File: config.mk
export PLATFORM = ihp-sg13g2
export DESIGN_NAME = mlp_feature_sequencer
export DESIGN_NICKNAME = d
export VERILOG_FILES = /design/src/rtl/mlp_seq_pkg.sv /design/src/rtl/mlp_seq_settle_cnt.sv /design/src/rtl/mlp_feature_sequencer.sv
export SDC_FILE = /design/constraint.sdc
export NUM_CORES = 1
export LEC_CHECK = 0
export BUFFER_PORTS_ARGS = -buffer_cell sg13g2_buf_2
export CAP_MARGIN = 20
export CORE_UTILIZATION = 50
export DETAILED_ROUTE_END_ITERATION = 8
export PLACE_DENSITY = 0.85
export REMOVE_ABC_BUFFERS = 1
export SLEW_MARGIN = 20
export SYNTH_ARGS = -nofsm -noshare
export SYNTH_HDL_FRONTEND = slang
export SYNTH_HIERARCHICAL = 1
export SYNTH_SLANG_ARGS = --single-unit
File: constraint.sdc
create_clock -name clk -period 3.61 [get_ports clk]
set_clock_uncertainty 0.15 [all_clocks]
set_input_delay 0.5415 -clock clk [delete_from_list [all_inputs] [get_ports clk]]
set_output_delay 0.5415 -clock clk [all_outputs]
set_load 0.02 [all_outputs]
File: src/rtl/mlp_seq_pkg.sv
// Shared types and sizes for the MLP feature sequencer.
// State encoding, feature index width and settle counter width.
package mlp_seq_pkg;

    localparam int N_FEAT_DEF = 4;
    localparam int IDX_W      = $clog2(N_FEAT_DEF);
    localparam int CNT_W      = 4;

    typedef enum logic [1:0] {
        FILL   = 2'd0,
        SETTLE = 2'd1,
        RESULT = 2'd2
    } seq_state_e;

endpackage

File: src/rtl/mlp_seq_settle_cnt.sv
// Load/decrement down-counter timing the core settle window.
// Holds at zero and flags it to the sequencer FSM.
module mlp_seq_settle_cnt
    import mlp_seq_pkg::*;
(
    input  logic             clk,
    input  logic             rst,
    input  logic             load,
    input  logic [CNT_W-1:0] load_val,
    input  logic             dec,
    output logic             zero
);

    logic [CNT_W-1:0] count;

    always_ff @(posedge clk) begin
        if (rst) begin
            count <= '0;
        end else if (load) begin
            count <= load_val;
        end else if (dec && count != '0) begin
            count <= count - 1'b1;
        end
    end

    assign zero = (count == '0);

endmodule

File: src/rtl/mlp_feature_sequencer.sv
// Clocked front/back end for the combinational MLP classifier core.
// Define MLP_SEQ_PREDO_EN to also capture and expose the raw core scores.
module mlp_feature_sequencer
    import mlp_seq_pkg::*;
#(
    parameter int N_FEAT     = N_FEAT_DEF,
    parameter int FEAT_W     = 4,
    parameter int CLS_W      = 2,
    parameter int PRED_W     = 57,
    parameter int SETTLE_CYC = 2
) (
    input  logic                     clk,
    input  logic                     rst,
    input  logic                     feat_valid,
    output logic                     feat_ready,
    input  logic [FEAT_W-1:0]        feat_data,
    input  logic                     feat_last,
    output logic [N_FEAT*FEAT_W-1:0] clf_inp,
    input  logic [CLS_W-1:0]         clf_out,
    input  logic [PRED_W-1:0]        clf_predo,
    output logic                     res_valid,
    input  logic                     res_ready,
    output logic [CLS_W-1:0]         res_class,
`ifdef MLP_SEQ_PREDO_EN
    output logic [PRED_W-1:0]        res_predo,
`endif
    output logic                     frame_err
);

    seq_state_e state;
    seq_state_e state_nxt;

    logic [IDX_W-1:0]         idx;
    logic [N_FEAT*FEAT_W-1:0] shadow;
    logic [N_FEAT*FEAT_W-1:0] merged;

    logic accept;
    logic last_slot;
    logic beat_ok;
    logic commit;
    logic bad;
    logic capture;
    logic res_done;
    logic cnt_zero;

    assign accept    = feat_valid & feat_ready;
    assign last_slot = (idx == IDX_W'(N_FEAT - 1));

    always_ff @(posedge clk) begin
        if (rst) begin
            state <= FILL;
        end else begin
            state <= state_nxt;
        end
    end

    always_comb begin
        state_nxt  = state;
        feat_ready = 1'b0;
        beat_ok    = 1'b0;
        commit     = 1'b0;
        bad        = 1'b0;
        capture    = 1'b0;
        res_done   = 1'b0;
        unique case (state)
            FILL: begin
                feat_ready = !rst;
                if (accept) begin
                    if (last_slot && feat_last) begin
                        commit    = 1'b1;
                        state_nxt = SETTLE;
                    end else if (!last_slot && !feat_last) begin
                        beat_ok = 1'b1;
                    end else begin
                        bad = 1'b1;
                    end
                end
            end
            SETTLE: begin
                if (cnt_zero) begin
                    capture   = 1'b1;
                    state_nxt = RESULT;
                end
            end
            RESULT: begin
                if (res_ready) begin
                    res_done  = 1'b1;
                    state_nxt = FILL;
                end
            end
            default: state_nxt = FILL;
        endcase
    end

    mlp_seq_settle_cnt u_settle_cnt (
        .clk      (clk),
        .rst      (rst),
        .load     (commit),
        .load_val (CNT_W'(SETTLE_CYC - 1)),
        .dec      (state == SETTLE),
        .zero     (cnt_zero)
    );

    always_comb begin
        merged = shadow;
        merged[int'(idx)*FEAT_W +: FEAT_W] = feat_data;
    end

    // Malformed beats leave shadow and clf_inp alone; only idx rewinds.
    always_ff @(posedge clk) begin
        if (rst) begin
            idx       <= '0;
            shadow    <= '0;
            clf_inp   <= '0;
            frame_err <= 1'b0;
            res_valid <= 1'b0;
            res_class <= '0;
        end else begin
            frame_err <= bad;
            if (beat_ok) begin
                shadow <= merged;
                idx    <= idx + 1'b1;
            end
            if (bad) begin
                idx <= '0;
            end
            if (commit) begin
                shadow  <= merged;
                clf_inp <= merged;
            end
            if (capture) begin
                res_class <= clf_out;
                res_valid <= 1'b1;
            end
            if (res_done) begin
                res_valid <= 1'b0;
                idx       <= '0;
            end
        end
    end

`ifdef MLP_SEQ_PREDO_EN
    always_ff @(posedge clk) begin
        if (rst) begin
            res_predo <= '0;
        end else if (capture) begin
            res_predo <= clf_predo;
        end
    end
`else
    logic predo_unused;
    assign predo_unused = ^clf_predo;
`endif

endmodule

File: ihp-sg13g2_excerpts/config.mk
# Excerpt of ihp-sg13g2/config.mk
# A value set with ?= is a default, which the design's own settings replace.
export DONT_USE_CELLS += \
sg13g2_lgcp_1 \
sg13g2_sighold \
sg13g2_slgcp_1 \
sg13g2_dfrbp_2
export CORE_MARGIN ?= 17.5
export PLACE_DENSITY ?= 0.65
export MIN_ROUTING_LAYER    ?= Metal2
export MAX_ROUTING_LAYER    ?= Metal5
File: ihp-sg13g2_excerpts/tech.lef
# Excerpt of ihp-sg13g2/lef/sg13g2_tech.lef
LAYER Metal2
  TYPE ROUTING ;
  DIRECTION VERTICAL ;
  PITCH 0.48 ;
  WIDTH 0.20 ;
END Metal2
LAYER Metal3
  TYPE ROUTING ;
  DIRECTION HORIZONTAL ;
  PITCH 0.42 ;
  WIDTH 0.20 ;
END Metal3
LAYER Metal4
  TYPE ROUTING ;
  DIRECTION VERTICAL ;
  PITCH 0.48 ;
  WIDTH 0.20 ;
END Metal4
LAYER Metal5
  TYPE ROUTING ;
  DIRECTION HORIZONTAL ;
  PITCH 0.42 ;
  WIDTH 0.20 ;
END Metal5
# Excerpt of ihp-sg13g2/lef/sg13g2_stdcell.lef
SITE CoreSite
  CLASS CORE ;
  SIZE 0.48 BY 3.78 ;
END CoreSite
File: ihp-sg13g2_excerpts/setRC.tcl
# Excerpt of ihp-sg13g2/setRC.tcl
# Resistance in kohm and capacitance in pF, per um of wire. Final timing uses extracted values instead.
set_layer_rc -layer Metal2 -resistance 2.53519E-03 -capacitance 1.69121E-04
set_layer_rc -layer Metal3 -resistance 1.54329E-03 -capacitance 1.82832E-04
set_layer_rc -layer Metal4 -resistance 6.31424E-04 -capacitance 1.66454E-04
set_layer_rc -layer Metal5 -resistance 6.84051E-04 -capacitance 8.57431E-05
set_wire_rc -signal -resistance 2.07259E-03 -capacitance 1.73072E-04
set_wire_rc -clock -resistance 2.48603E-03 -capacitance 1.44812E-04
File: ihp-sg13g2_excerpts/cells.lib
/* An excerpt, not the whole library; the values are those that the flow read. Cells: for some kinds
   of gate, the type with the most total area after synthesis of run 1. Some cells of the worst
   setup path after layout of run 1 are included. Some of that path's arcs have their delay table,
   with only the index points near the path's slews and loads. Of an arc's conditions, only those
   that set its delay on the path are kept. Everything else is left out. */
/* ihp-sg13g2/lib/sg13g2_stdcell_typ_1p20V_25C.lib */
library (sg13g2_stdcell_typ_1p20V_25C) {
  delay_model : table_lookup;
  capacitive_load_unit (1,pf);
  leakage_power_unit : "1pW";
  time_unit : "1ns";
  voltage_unit : "1V";
  input_threshold_pct_fall : 50;
  input_threshold_pct_rise : 50;
  nom_temperature : 25;
  nom_voltage : 1.2;
  output_threshold_pct_fall : 50;
  output_threshold_pct_rise : 50;
  slew_lower_threshold_pct_fall : 20;
  slew_lower_threshold_pct_rise : 20;
  slew_upper_threshold_pct_fall : 80;
  slew_upper_threshold_pct_rise : 80;
  operating_conditions (sg13g2_stdcell_typ_1p20V_25C) {
    process : 1;
    temperature : 25;
    voltage : 1.2;
  }
  lu_table_template (TIMING_DELAY_7x7ds1) {
    variable_1 : input_net_transition;
    variable_2 : total_output_net_capacitance;
  }
  cell (sg13g2_a21oi_1) {
    area : 9.072;
    cell_leakage_power : 114.477;
    pin (Y) {
      direction : "output";
      function : "!((A1*A2)+B1)";
      timing () {
        related_pin : "B1";
        timing_sense : negative_unate;
        timing_type : combinational;
        when : "(A1 * !A2)";
        cell_fall (TIMING_DELAY_7x7ds1) {
          index_1 ("0.0186, 0.0966");
          index_2 ("0.001, 0.0234, 0.039");
          values ( \
            "0.0222611, 0.0743531, 0.10908", \
            "0.0440485, 0.120523, 0.158282" \
          );
        }
      }
    }
    pin (A1) {
      direction : "input";
      capacitance : 0.00301392;
      rise_capacitance : 0.00298592;
      fall_capacitance : 0.00304192;
    }
    pin (A2) {
      direction : "input";
      capacitance : 0.00304949;
      rise_capacitance : 0.00309582;
      fall_capacitance : 0.00300316;
    }
    pin (B1) {
      direction : "input";
      capacitance : 0.00287829;
      rise_capacitance : 0.0029488;
      fall_capacitance : 0.00280779;
    }
  }
  cell (sg13g2_dfrbpq_1) {
    area : 48.9888;
    cell_leakage_power : 510.516;
    pin (Q) {
      direction : "output";
      function : "IQ";
    }
    pin (CLK) {
      direction : "input";
      capacitance : 0.00276968;
      rise_capacitance : 0.00296935;
      fall_capacitance : 0.00253673;
    }
    pin (D) {
      direction : "input";
      capacitance : 0.00141962;
      rise_capacitance : 0.00140953;
      fall_capacitance : 0.00142972;
    }
    pin (RESET_B) {
      direction : "input";
      capacitance : 0.00508666;
      rise_capacitance : 0.00509659;
      fall_capacitance : 0.00507838;
    }
    ff (IQ,IQN) {
      clear : "RESET_B'";
      clocked_on : "CLK";
      next_state : "D";
    }
  }
  cell (sg13g2_mux2_1) {
    area : 18.144;
    cell_leakage_power : 246.339;
    pin (X) {
      direction : "output";
      function : "(!S*A0)+(S*A1)";
    }
    pin (A0) {
      direction : "input";
      capacitance : 0.00278055;
      rise_capacitance : 0.00282301;
      fall_capacitance : 0.00273808;
    }
    pin (A1) {
      direction : "input";
      capacitance : 0.00288461;
      rise_capacitance : 0.0029269;
      fall_capacitance : 0.00284232;
    }
    pin (S) {
      direction : "input";
      capacitance : 0.00505031;
      rise_capacitance : 0.00509659;
      fall_capacitance : 0.00500403;
    }
  }
  cell (sg13g2_nand4_1) {
    area : 10.8864;
    pin (Y) {
      direction : "output";
      function : "!(A*B*C*D)";
      timing () {
        related_pin : "C";
        timing_sense : negative_unate;
        timing_type : combinational;
        cell_fall (TIMING_DELAY_7x7ds1) {
          index_1 ("0.0186, 0.0966, 0.174, 0.3294");
          index_2 ("0.039, 0.0648, 0.108");
          values ( \
            "0.379621, 0.581898, 0.920276", \
            "0.410026, 0.612881, 0.951772", \
            "0.436788, 0.639716, 0.978718", \
            "0.487556, 0.692292, 1.03187" \
          );
        }
      }
    }
    pin (A) {
      direction : "input";
      capacitance : 0.00287103;
      rise_capacitance : 0.00290247;
      fall_capacitance : 0.00283958;
    }
    pin (B) {
      direction : "input";
      capacitance : 0.00301034;
      rise_capacitance : 0.00310698;
      fall_capacitance : 0.00291369;
    }
    pin (C) {
      direction : "input";
      capacitance : 0.00302907;
      rise_capacitance : 0.00313842;
      fall_capacitance : 0.00291972;
    }
    pin (D) {
      direction : "input";
      capacitance : 0.00299934;
      rise_capacitance : 0.00312127;
      fall_capacitance : 0.00287742;
    }
  }
  cell (sg13g2_nor2_1) {
    area : 7.2576;
    cell_leakage_power : 82.9235;
    pin (Y) {
      direction : "output";
      function : "!(A+B)";
    }
    pin (A) {
      direction : "input";
      capacitance : 0.00304068;
      rise_capacitance : 0.00301218;
      fall_capacitance : 0.00306918;
    }
    pin (B) {
      direction : "input";
      capacitance : 0.00291906;
      rise_capacitance : 0.00299277;
      fall_capacitance : 0.00284534;
    }
  }
  cell (sg13g2_nor4_1) {
    area : 10.8864;
    pin (Y) {
      direction : "output";
      function : "!(A+B+C+D)";
      timing () {
        related_pin : "B";
        timing_sense : negative_unate;
        timing_type : combinational;
        cell_rise (TIMING_DELAY_7x7ds1) {
          index_1 ("0.0186, 0.0966");
          index_2 ("0.001, 0.0234");
          values ( \
            "0.110973, 0.377816", \
            "0.136035, 0.404107" \
          );
        }
      }
    }
    pin (A) {
      direction : "input";
      capacitance : 0.00298675;
      rise_capacitance : 0.0029524;
      fall_capacitance : 0.00302109;
    }
    pin (B) {
      direction : "input";
      capacitance : 0.003003;
      rise_capacitance : 0.00299387;
      fall_capacitance : 0.00301212;
    }
    pin (C) {
      direction : "input";
      capacitance : 0.00297233;
      rise_capacitance : 0.00298617;
      fall_capacitance : 0.00295848;
    }
    pin (D) {
      direction : "input";
      capacitance : 0.00283259;
      rise_capacitance : 0.00292446;
      fall_capacitance : 0.00274073;
    }
  }
  cell (sg13g2_or2_1) {
    area : 9.072;
    pin (X) {
      direction : "output";
      function : "(A+B)";
      timing () {
        related_pin : "B";
        timing_sense : positive_unate;
        timing_type : combinational;
        cell_rise (TIMING_DELAY_7x7ds1) {
          index_1 ("0.0966, 0.174");
          index_2 ("0.001, 0.0234");
          values ( \
            "0.0863646, 0.152687", \
            "0.107793, 0.174958" \
          );
        }
      }
    }
    pin (A) {
      direction : "input";
      capacitance : 0.00246875;
      rise_capacitance : 0.0024593;
      fall_capacitance : 0.00247819;
    }
    pin (B) {
      direction : "input";
      capacitance : 0.00229712;
      rise_capacitance : 0.00234896;
      fall_capacitance : 0.00224527;
    }
  }
}
=== Word level (Yosys, flattened, before mapping) ===
Index checks and enable logic that the tools add are counted.

* Register bits: 44
* Bits of input ports: 68
* Output and inout port bits: 21
* Word-level logic and storage cells: 63

* Add/subtract/negate cells: 3
* Equal/unequal tests: 7
* Shifts and indexed selects: 2
* Muxes and demuxes: 26
* Bitwise gates (word level): 1
* Reductions and logical operators: 15

{| class="wikitable"
|+ Operators with widths
! kind !! count
|-
| $neg 4->33 || 1
|-
| $shift 4x33->16 const A || 1
|-
| $shiftx 4x33->16 || 1
|-
| $mux 16 || 2
|-
| $mux 1 || 18
|-
| $bwmux 16 || 1
|-
| $mux 2 || 4
|-
| $ne 2x2->1 const B || 4
|-
| $pmux 2 s3 || 1
|-
| $eq 2x2->1 const B || 2
|-
| $logic_not 4->1 || 1
|-
| $reduce_and 4->1 || 1
|-
| $reduce_bool 2->1 || 2
|-
| $reduce_bool 4->1 || 1
|-
| $reduce_or 2->1 || 2
|-
| $sub 4x1->4 const B || 1
|-
| $logic_and 1x1->1 || 3
|-
| $logic_not 1->1 || 3
|-
| $reduce_or 3->1 || 1
|-
| $add 2x1->2 const B || 1
|-
| $eq 2x1->1 const B || 1
|-
| $logic_not 2->1 || 1
|-
| $and 1x1->1 || 1
|}

=== Logic depth before layout (Yosys ltp) ===
Gate-level depths: netlist of run 1.

* Word-level depth: 9
* Mapped depth: 8
* Mapped depth without buffers: 6

=== Hierarchy ===
Netlist of run 1, hierarchy kept.

{| class="wikitable"
|+ By module, submodules not included
! module !! instances !! cells an instance !! area an instance (sq um) !! seq. area each (sq um)
|-
| mlp_feature_sequencer || 1 || 169 || 3204.2 || 1763.6
|-
| mlp_seq_settle_cnt || 1 || 29 || 446.3 || 196.0
|}

=== Worst setup path after synthesis of run 1 ===
No wires, ideal clock.

* Path kind: input port to flip-flop
* From: input port rst
* To: register u_settle_cnt.count[2]
* Setup time: 0.138 ns
* Data arrival time: 1.332 ns
* Required time: 3.322 ns
* Path slack: 1.990 ns
* Stages: 8
* Buffers on the path: 2
* Cell sequence: nor3_2 > nand4_1 > buf_4 > inv_8 > buf_8 > or2_1 > a21oi_1 > nor4_1

* Cells in the longest elaborated chain, start to end: 6

{| class="wikitable"
|+ Ends and longest elaborated chain
! what !! RTL line !! RTL
|-
| start: declaration || mlp_feature_sequencer.sv:13 || <nowiki>input logic rst,</nowiki>
|-
| $logic_not 1->1 || mlp_feature_sequencer.sv:67 || <nowiki>feat_ready = !rst;</nowiki>
|-
| $mux 1 || mlp_feature_sequencer.sv:65 || <nowiki>unique case (state)</nowiki>
|-
| $and 1x1->1 || mlp_feature_sequencer.sv:46 || <nowiki>assign accept = feat_valid & feat_ready;</nowiki>
|-
| $mux 1 || mlp_feature_sequencer.sv:68 || <nowiki>if (accept) begin</nowiki>
|-
| $mux 1 || mlp_feature_sequencer.sv:65 ||
|-
| named net commit || mlp_feature_sequencer.sv:40 || <nowiki>logic commit;</nowiki>
|-
| $reduce_or 2->1 (no line) || -- ||
|-
| end signal: assignment || mlp_seq_settle_cnt.sv:20 || <nowiki>count <= load_val;</nowiki>
|-
| end signal: assignment || mlp_seq_settle_cnt.sv:22 || <nowiki>count <= count - 1'b1;</nowiki>
|-
| end: declaration || mlp_seq_settle_cnt.sv:14 || <nowiki>logic [CNT_W-1:0] count;</nowiki>
|}

The timed path passes the listed nets, and every way through them passes these cells.
A chain may end at the register's enable or synchronous reset.

=== Worst setup path after layout of run 1 ===
* From: input port rst
* To: register u_settle_cnt.count[2]

* Cells in the longest elaborated chain, start to end: 6

{| class="wikitable"
|+ Ends and longest elaborated chain
! what !! RTL line
|-
| $logic_not 1->1 || mlp_feature_sequencer.sv:67
|-
| $mux 1 || mlp_feature_sequencer.sv:65
|-
| $and 1x1->1 || mlp_feature_sequencer.sv:46
|-
| $mux 1 || mlp_feature_sequencer.sv:68
|-
| $mux 1 || mlp_feature_sequencer.sv:65
|-
| $reduce_or 2->1 (no line) * || --
|}

Every way passes the cells marked *; elsewhere a longest branch is shown, timed or not.

=== Cells and area after synthesis of run 1, for the excerpt's cell types ===
{| class="wikitable"
|+ Instances and area
! cell !! count !! area (sq um)
|-
| dfrbpq_1 || 40 || 1959.6
|-
| mux2_1 || 23 || 417.3
|-
| nor2_1 || 26 || 188.7
|-
| a21oi_1 || 14 || 127.0
|-
| nand4_1 || 2 || 21.8
|-
| nor4_1 || 2 || 21.8
|-
| or2_1 || 1 || 9.1
|-
| other types (26) || 90 || 905.4
|-
| total || 198 || 3650.6
|}

=== Slew, load and delay along the final worst setup path of run 1 ===
Extracted parasitics: loads include the wires, and delays are computed at the effective capacitance, not at the whole load.

* Path kind: input port to flip-flop
* Arrival at the input port: 0.5415 ns

{| class="wikitable"
|+ Arcs
! cell !! timing arc !! edges !! input wire delay (ns) !! slew at the input (ns) !! fanout !! load (pF) !! cell delay (ns)
|-
| buf_2 || A->X || fall->fall || 0.0000 || 0.0000 || 6 || 0.0255 || 0.0848
|-
| nor3_2 || C->Y || fall->rise || 0.0005 || 0.0503 || 4 || 0.0199 || 0.1423
|-
| nand4_1 || C->Y || rise->fall || 0.0001 || 0.1563 || 5 || 0.0408 || 0.4446
|-
| inv_8 || A->Y || fall->rise || 0.0005 || 0.4628 || 5 || 0.0193 || 0.0670
|-
| buf_1 || A->X || rise->rise || 0.0002 || 0.0700 || 7 || 0.0290 || 0.1528
|-
| or2_1 || B->X || rise->rise || 0.0006 || 0.1240 || 1 || 0.0033 || 0.1008
|-
| a21oi_1 || B1->Y || rise->fall || 0.0000 || 0.0275 || 1 || 0.0045 || 0.0333
|-
| nor4_1 || B->Y || fall->rise || 0.0001 || 0.0589 || 1 || 0.0030 || 0.1481
|}

* Data arrival time: 1.7172 ns
* Required time: 3.5374 ns
* Path slack: 1.8202 ns

==> reports/results.ini, run 1 <==
[yosys]
ys_seq_elements = 40
synth_compound_area_share_pct = 5.517
seq_area_frac_synth_pct = 53.68
synth_top_area_share_pct = 53.68
ys.flop_type = dfrbpq_1
yosysMostFrequentCell = dfrbpq_1
synth.distinct_cells = 33
synth_mux_area_share_pct = 11.98
syn_area_sq_um = 3651
synth_cells = 198
synth_comb_area_leader = simple AND/OR/NAND/NOR gates
synth_area_leaders = dfrbpq_1 54%, mux2_1 11%, nor2_1 5.2%, nor2b_1 4.7%, a21oi_1 3.5%
synthSimpleGateAreaFrac_pct = 22.66
yosysWarnings = 4
synth_top_area_cell = dfrbpq_1
synth-xor-area-share_pct = 0.3976
yosys-top-cells-count = 40 x dfrbpq_1, 26 x nor2_1, 23 x mux2_1
synth.avg_cell_area_sq_um = 18.44

[route]
antenna_left = 0
wl_metal3_um = 2376
wl_metal4_um = 65
wl_metal2_um = 3426
wl_per_cell_um = 20.81
drtPass1Iterations = 4
drt_iter0_drc = 57
wl_um = 5868
routed_via_density = 5.206
vias = 1468
drc_errors = 0

[worst_setup_path]
worst-r2r-setup-slack_ps = 2010
crit_path_end = u_settle_cnt/count[2]$_SDFFE_PP0P_
critPathSlowestCell = nand4_1
rr_worst_depth = 7
path_max_fanout = 7
cp.arrival_ps = 1720
crit_path_start = rst
path_cells = buf_2, nor3_2, nand4_1, inv_8, buf_1, or2_1, a21oi_1, nor4_1
cp-end-kind = register
slowest_delay_ps = 440
crit_required_ps = 3540
critPathKind = in -> reg
rr_startpoint = idx[1]$_SDFFE_PP0P_
start_kind = primary input
rr_endpoint = u_settle_cnt/count[2]$_SDFFE_PP0P_

[layout]
layout-drive-gt1-share_pct = 17.38
final_nets = 352
final_cell_area_sq_um = 4322
antenna_cells = 0
fin_util_pct = 61.17
synthToLayoutAreaGrowth_pct = 18.39
nFillCells = 385

[clock_tree]
cts_hold_buf = 0
clk_path_buf_depth = 2
root_buffer = buf_4
cts_tree = built
ctsResizeCount = 0
cts_inserted_buffers = 9
cts_setup_buffers = 0
clk-insertion-delay-late_ps = 220
cts.sinks = 40
htree_levels = 3
clk_pin_slew_ps = 40

[timing]
rsz0062_at_grt = no
hold_ws_ps = 148.8
min_period_ps = 1790
worstMarginPinSlew_ps = 462.8
final_hold_viol_count = 0
drv_slew = 0
slew_headroom_pct = 81.54
drv_fanout = 0
setup_tns_ps = 0
fmax_mhz = 558.7
fin_crit_sh_pct = 49.58
setup_violations = 0
setup_ws_ps = 1820

[die]
fp.dieArea_sq_um = 14510
core_area_sq_um = 7065
initial_utilization_pct = 51.67
nWellTaps = 0
io_pins = 89
fp.dieW_um = 120.4
die_h_um = 120.4
rows = 22

[grt]
grt_pass1_wl_um = 9691
antenna_found_initial = 0
grt_pass1_vias = 1598
grt_max_degree = 9
grt.total_usage_pct = 6.120
overflow = 0

[placement]
place_ws_ps = 1580
io_buffers = 31
placed_area_sq_um = 4191
hpwlAfterDp_um = 4635
gp_congestion = 0.4669

[flow_run]
max-cap-violations = 0

[hold_path]
hold_class = reg -> reg

[power]
ir_worst_vdd_mv = 1.111
p_leak_nw = 187.0
power_density_nw_per_um2 = 190.9

[status]
status = complete, no violations

[critical path, delay by kind of cell]
family	cells	cell delay, ps
AOI/OAI and AO/OA	1	30
and+or+nand+nor	4	830
buffers and inverters	3	300
[worst min-delay path by stage]
stage / to / cells past startpoint / from / slack [ps]
2_1_floorplan: res_valid$_SDFFE_PP0P_ / 2 / res_valid$_SDFFE_PP0P_ / 180
3_3_place_gp: res_valid$_SDFFE_PP0P_ / 2 / res_valid$_SDFFE_PP0P_ / 130
3_5_place_dp: res_valid$_SDFFE_PP0P_ / 2 / res_valid$_SDFFE_PP0P_ / 140
4_1_cts: res_valid$_SDFFE_PP0P_ / 2 / res_valid$_SDFFE_PP0P_ / 150
5_1_grt: clf_inp[15]$_SDFFE_PP0P_ / 2 / clf_inp[15]$_SDFFE_PP0P_ / 170
6_report: res_valid$_SDFFE_PP0P_ / 2 / res_valid$_SDFFE_PP0P_ / 150
[power by group]
| part | internal [mW] | switching (mW) |
|---|---|---|
| registers | 0.604 | 0.00139 |
| logic | 0.0162 | 0.0211 |
| clock network | 0.0912 | 0.0908 |
[area by class of cell]
cell class,count,area (sq um),share of cell area (%)
Clock buffer,9,130.6,3.023
Inverter,8,56.25,1.301
Multi-Input combinational cell,137,1481,34.26
Sequential cell,40,1960,45.34
Tie cell,44,319.3,7.389
Timing Repair Buffer,44,375.6,8.690
[cell families after synthesis]
family                 count (synthesis)
AO/OA/AOI/OAI                         20
XOR/XNOR                               1
buffers and inverters                 18
flip-flops                            40
multiplexers                          24
other                                  3
AND/OR/NAND/NOR                       92
[state kept, by name, summed over array words and instances (netlist names)]
signal              cells
clf_inp                16
frame_err               1
idx                     2
res_class               2
res_valid               1
shadow                 12
state                   2
u_settle_cnt/count      4
[cells in the final DEF, fill, tap and decap left out, drive strengths merged, types with 8 or more instances in the layout]
cell / instances
a21oi: 14
tiehi: 41
nor2: 26
nand2: 13
buf: 53
dfrbpq: 40
nor3: 15
inv: 8
nor2b: 20
mux2: 24
[metal layers]
| metal | track usage, % | share of wire [%] | vias up |
|---|---|---|---|
| Metal2 | 16.43 | 58 | 626 |
| Metal4 | 0 | 1.1 | 0 |
| Metal5 | 0 | 0 | - |
| Metal3 | 8.951 | 40 | 16 |
| Metal1 | - | - | 826 |
[through the flow]
stage               power [mW]  instances
finish                  0.8250        282
global route            0.8527        282
CTS                     0.8292        282
detailed placement      0.6489        273
global placement        0.6478        273
floorplan               0.6344        229
Note: power is estimated with default switching activity, not from simulation.
==> run 2: changes to the inputs <==
- ABC_AREA: unset -> 1
- CORE_UTILIZATION: 50 -> 47
- PLACE_DENSITY: 0.85 -> 0.8
- clock period: 3.61 -> 1.5 ns (I/O delays scaled with it)
==> run 2 against run 1 <==
Effect of this change:
- synthesized cell count increased by 68%
- wire length increased by 30%
- register-to-register slack got worse by 1900 ps
- sequential share of layout area shrank 4.5 points
==> reports/results.ini, run 2 <==
[yosys]
yosysWarnings = 4
ys.flop_type = dfrbpq_1
yosys-top-cells-count = 98 x nand2_1, 47 x inv_1, 44 x dfrbpq_1
synth.avg_cell_area_sq_um = 13.64
synth_top_area_share_pct = 47.60
yosysMostFrequentCell = nand2_1
syn_area_sq_um = 4529
seq_area_frac_synth_pct = 47.60
synth_top_area_cell = dfrbpq_1
synth_area_leaders = dfrbpq_1 48%, nand2_1 16%, inv_1 5.6%, nand3_1 5.2%, nor2b_1 3.8%
synth.distinct_cells = 26
synth_cells = 332
ys_seq_elements = 44

[power]
ir_worst_vdd_mv = 3.561
total_power_mw = 2.265
p_leak_nw = 260.1
power_density_nw_per_um2 = 428.6

[timing]
rsz0062_at_grt = no
fmax_mhz = 737.9
setup_tns_ps = 0
fin_crit_sh_pct = 90.34
min_period_ps = 1355
drv_slew = 0
final_hold_viol_count = 0
setup_violations = 0
worstMarginPinSlew_ps = 308.5
drv_fanout = 0
slew_headroom_pct = 87.70

[layout]
layout-drive-gt1-share_pct = 16.05
seqCellArea_sq_um = 2156
nFillCells = 540
antenna_cells = 0
fin_util_pct = 57.38
synthToLayoutAreaGrowth_pct = 16.67
final_cell_area_sq_um = 5284
largest_registers = clf_inp (16), shadow (16), u_settle_cnt/count (4)
layout_common_cells = 98 x nand2_1, 51 x inv_1, 45 x tiehi
final_cells = 430
multi_input_area_sq_um = 1909
final_common_cell = nand2_1
final_nets = 496

[die]
rows = 25
io_pins = 89
die_h_um = 133.2
nWellTaps = 0
core_area_sq_um = 9208
initial_utilization_pct = 49.18
fp.dieArea_sq_um = 17730
fp.dieW_um = 133.2

[route]
vias = 2196
wl_metal2_um = 4254
wl_per_cell_um = 17.79
routed_via_density = 5.107
drt_iter0_drc = 127
wl_metal4_um = 251
drc_errors = 0
drtPass1Iterations = 4
wl_um = 7651
antenna_left = 0
wl_metal3_um = 3103

[worst_setup_path]
critPathKind = reg -> reg
cp-end-kind = register
start_kind = register
crit_required_ps = 1460
cp.arrival_ps = 1310
path_max_fanout = 8

[clock_tree]
clk_pin_slew_ps = 40
cts.sinks = 44
clk-insertion-delay-late_ps = 230
htree_levels = 3
cts_inserted_buffers = 9
root_buffer = buf_4
clk_path_buf_depth = 2
cts_hold_buf = 0
cts_tree = built
cts_setup_buffers = 0
ctsResizeCount = 0

[placement]
placed_area_sq_um = 5131
hpwlAfterDp_um = 6076
io_buffers = 31
placedCellCount = 417
gp_congestion = 0.4542

[status]
status = complete, no violations

[hold_path]
hold_class = in -> reg

[grt]
grt_pass1_wl_um = 12380
grt_max_degree = 9
grt_pass1_vias = 2144
grt.total_usage_pct = 6.200
overflow = 0
antenna_found_initial = 0

[flow_run]
max-cap-violations = 0

-- run 2: cell count changes after synthesis, moves of 4 or more --
cell      delta
nand3_1     +24
nor2_1       -5
nor3_1       -6
a21oi_2      +9
nand2_1     +86
inv_1       +40
dfrbpq_1     +4
mux2_1      -23
nand2_2     +13
-- run 2: stage by stage --
| step | setup WS (ps) | hold slack [ps] |
|---|---|---|
| final | 144.8 | 48.17 |
| after global routing | 29.83 | 34.06 |
| after CTS | 143.8 | 39.24 |
| after detailed placement | 26.42 | 129.5 |
| after global placement | 30.96 | 126.1 |
| after floorplan | 27.74 | 124.9 |
-- run 2: worst max-delay path: stages, from the launching register on --
cell	delay, ps
dfrbpq_1	190
nor2_1	90
nand2_1	80
nor2b_1	260
nand2_2	190
buf_2	160
nand2_1	60
a21oi_2	60
-- run 2: kinds of logic (layout without fill, tap and decap cells) --
family / Yosys count / in the layout / synth area share (%)
other: 3 / 48 / 0.4808
AND/OR/NAND/NOR: 192 / 192 / 34.42
XOR/XNOR: 2 / 2 / 0.6410
buffers and inverters: 61 / 114 / 9.776
AO/OA/AOI/OAI: 30 / 30 / 7.091
flip-flops: 44 / 44 / 47.60
-- run 2: metal layers --
| layer | share of wire [%] | global-route usage [%] |
|---|---|---|
| Metal5 | 0.55 | 0 |
| Metal4 | 3.3 | 0.1594 |
| Metal3 | 41 | 9.133 |
| Metal2 | 56 | 16.42 |
-- run 2: cell type report --
class,instances,share of cell area [%]
clock buffers,9,2.473
clock inverters,4,0.4121
inverters,49,5.323
multi-input cells,224,36.13
flip-flops and latches,44,40.80
tie cells,48,6.593
repair buffers,52,8.276
-- run 2: where the power goes --
group / switching, mW / internal [mW] / total, mW
Clock: 0.263 / 0.229 / 0.492
Combinational: 0.101 / 0.0563 / 0.157
Sequential: 0.00480 / 1.61 / 1.62
Total: 0.368 / 1.90 / 2.26
-- run 2: final timing paths --
kind | from | end | slack (ps) | cells past startpoint
setup reg to reg | state[1]$_SDFFE_PP0P_ | clf_inp[15]$_SDFFE_PP0P_ | 140 | 7
setup / recovery | state[1]$_SDFFE_PP0P_ | clf_inp[15]$_SDFFE_PP0P_ | 140 | 7
hold / removal | clf_out[1] | res_class[1]$_SDFFE_PP0P_ | 50 | 3
hold reg to reg | res_class[0]$_SDFFE_PP0P_ | res_class[0]$_SDFFE_PP0P_ | 140 | 2
==> run 3: changes to the inputs <==
- CORE_ASPECT_RATIO: unset -> 1.5
- SETUP_SLACK_MARGIN: unset -> 0.3
==> run 3 against run 2 <==
Effect of this change:
- total power grew 0.36%
- final area increased by 3.8%
- global-route usage rose by 0.32 points
- die area is 0.80% higher
- via count grew 2.8%
- sequential share of layout area shrank 1.4 points
==> reports/results.ini, run 3 (synthesis gave the netlist of run 2 again) <==
[timing]
min_period_ps = 1163
worstMarginPinSlew_ps = 229.7
setup_violations = 0
fin_crit_sh_pct = 77.56
drv_fanout = 0
fmax_mhz = 859.6
slew_headroom_pct = 90.84
rsz0062_at_grt = yes
drv_slew = 0
setup_tns_ps = 0
final_hold_viol_count = 0

[layout]
antenna_cells = 0
final_common_cell = nand2_1
layout_common_cells = 96 x nand2_1, 50 x inv_1, 45 x tiehi
final_nets = 512
layout-drive-gt1-share_pct = 20.85
largest_registers = clf_inp (16), shadow (16), u_settle_cnt/count (4)
synthToLayoutAreaGrowth_pct = 21.07
fin_util_pct = 58.73

[worst_setup_path]
start_kind = register
worst-r2r-setup-slack_ps = 340
rr_endpoint = u_settle_cnt/count[2]$_SDFFE_PP0P_
rr_worst_depth = 7
rr_startpoint = idx[1]$_SDFFE_PP0P_
crit_required_ps = 1470
cp-end-kind = register
crit_path_start = idx[1]$_SDFFE_PP0P_
cp.arrival_ps = 1130
critPathKind = reg -> reg
crit_path_end = u_settle_cnt/count[2]$_SDFFE_PP0P_
path_max_fanout = 7

[power]
ir_worst_vdd_mv = 5.549
power_density_nw_per_um2 = 414.5
p_leak_nw = 256.9

[route]
routed_via_density = 5.061
drtPass1Iterations = 4
wl_per_cell_um = 17.94
antenna_left = 0
vias = 2257
wl_um = 8001
drc_errors = 0
drt_iter0_drc = 152

[placement]
hpwlAfterDp_um = 6083
gp_congestion = 0.4899
io_buffers = 31

[clock_tree]
htree_levels = 3
clk-insertion-delay-late_ps = 240
clk_pin_slew_ps = 50
clk_path_buf_depth = 2
cts_inserted_buffers = 9
cts.sinks = 44
root_buffer = buf_4
cts_tree = built

[hold_path]
hold_class = in -> reg

[die]
die_h_um = 155.2
initial_utilization_pct = 48.50
io_pins = 89
rows = 31
nWellTaps = 0
core_area_sq_um = 9337
fp.dieArea_sq_um = 17870
fp.dieW_um = 115.2

[grt]
antenna_found_initial = 0
overflow = 0
grt_pass1_vias = 2177
grt_max_degree = 9
grt_pass1_wl_um = 12820
grt.total_usage_pct = 6.525

[status]
status = complete, no violations

[flow_run]
max-cap-violations = 0

[run 3: cell types whose count changed in the layout (fill, tap and decap cells not counted), sizes merged]
cell and delta:
buf +16
[run 3: critical path, stage by stage (launching register included)]
cell and delay [ps]:
dfrbpq_2 230, nand3_1 170, nor2_2 110, buf_2 110, buf_1 90, a21oi_1 40, nor2_1 100, nor3_1 50
[run 3: per-layer routing]
metal / up-vias / GRT usage, % / part of all wire [%] / routed length (um)
Metal5: - / 0 / 0.10 / 8
Metal4: 2 / 0.05171 / 3.1 / 247
Metal3: 51 / 8.177 / 35 / 2788
Metal2: 971 / 18.92 / 62 / 4956
Metal1: 1233 / - / - / -
[run 3: what timing repair did]
item,in CTS,in global routing
endpoints found under the setup margin,38,41
pin swaps,3,9
gates resized for setup,6,19
hold buffers,0,0
setup buffers,5,11
endpoints found under the hold margin,0,0
[run 3: cell type report]
cell class | instances | area (sq um)
inverter | 49 | 286.7
timing repair buffer | 68 | 598.8
multi-input combinational | 224 | 1936
tie | 48 | 348.4
sequential | 44 | 2161
clock buffer | 9 | 130.6
clock inverter | 4 | 21.77
fill | 551 | 3854
[run 3: power by group]
group	total (mW)	internal (mW)	switching, mW
Combinational	0.165	0.0625	0.103
Sequential	1.62	1.61	0.00426
Clock	0.491	0.228	0.263
[run 3: worst min-delay path by stage]
stage	startpoint	to	slack, ps	cells past startpoint
finish	clf_out[0]	res_class[0]$_SDFFE_PP0P_	60	3
global route	res_ready	state[1]$_SDFFE_PP0P_	40	3
CTS	clf_out[0]	res_class[0]$_SDFFE_PP0P_	40	3
detailed placement	clf_inp[7]$_SDFFE_PP0P_	clf_inp[7]$_SDFFE_PP0P_	150	2
global placement	res_class[0]$_SDFFE_PP0P_	res_class[0]$_SDFFE_PP0P_	120	2
floorplan	rst	clf_inp[0]$_SDFFE_PP0P_	120	1
[run 3: through the flow]
step	hold WS, ps	instances	power [mW]	setup WS, ps	instance area, sq um
final	55.72	446	2.273	336.7	5483
after global routing	42.07	446	2.354	265.5	5483
after CTS	41.33	435	2.277	308.5	5338
after detailed placement	145.8	417	1.790	168.0	5133
after global placement	124.1	417	1.785	194.3	5133
after floorplan	124.9	365	1.740	27.74	4694
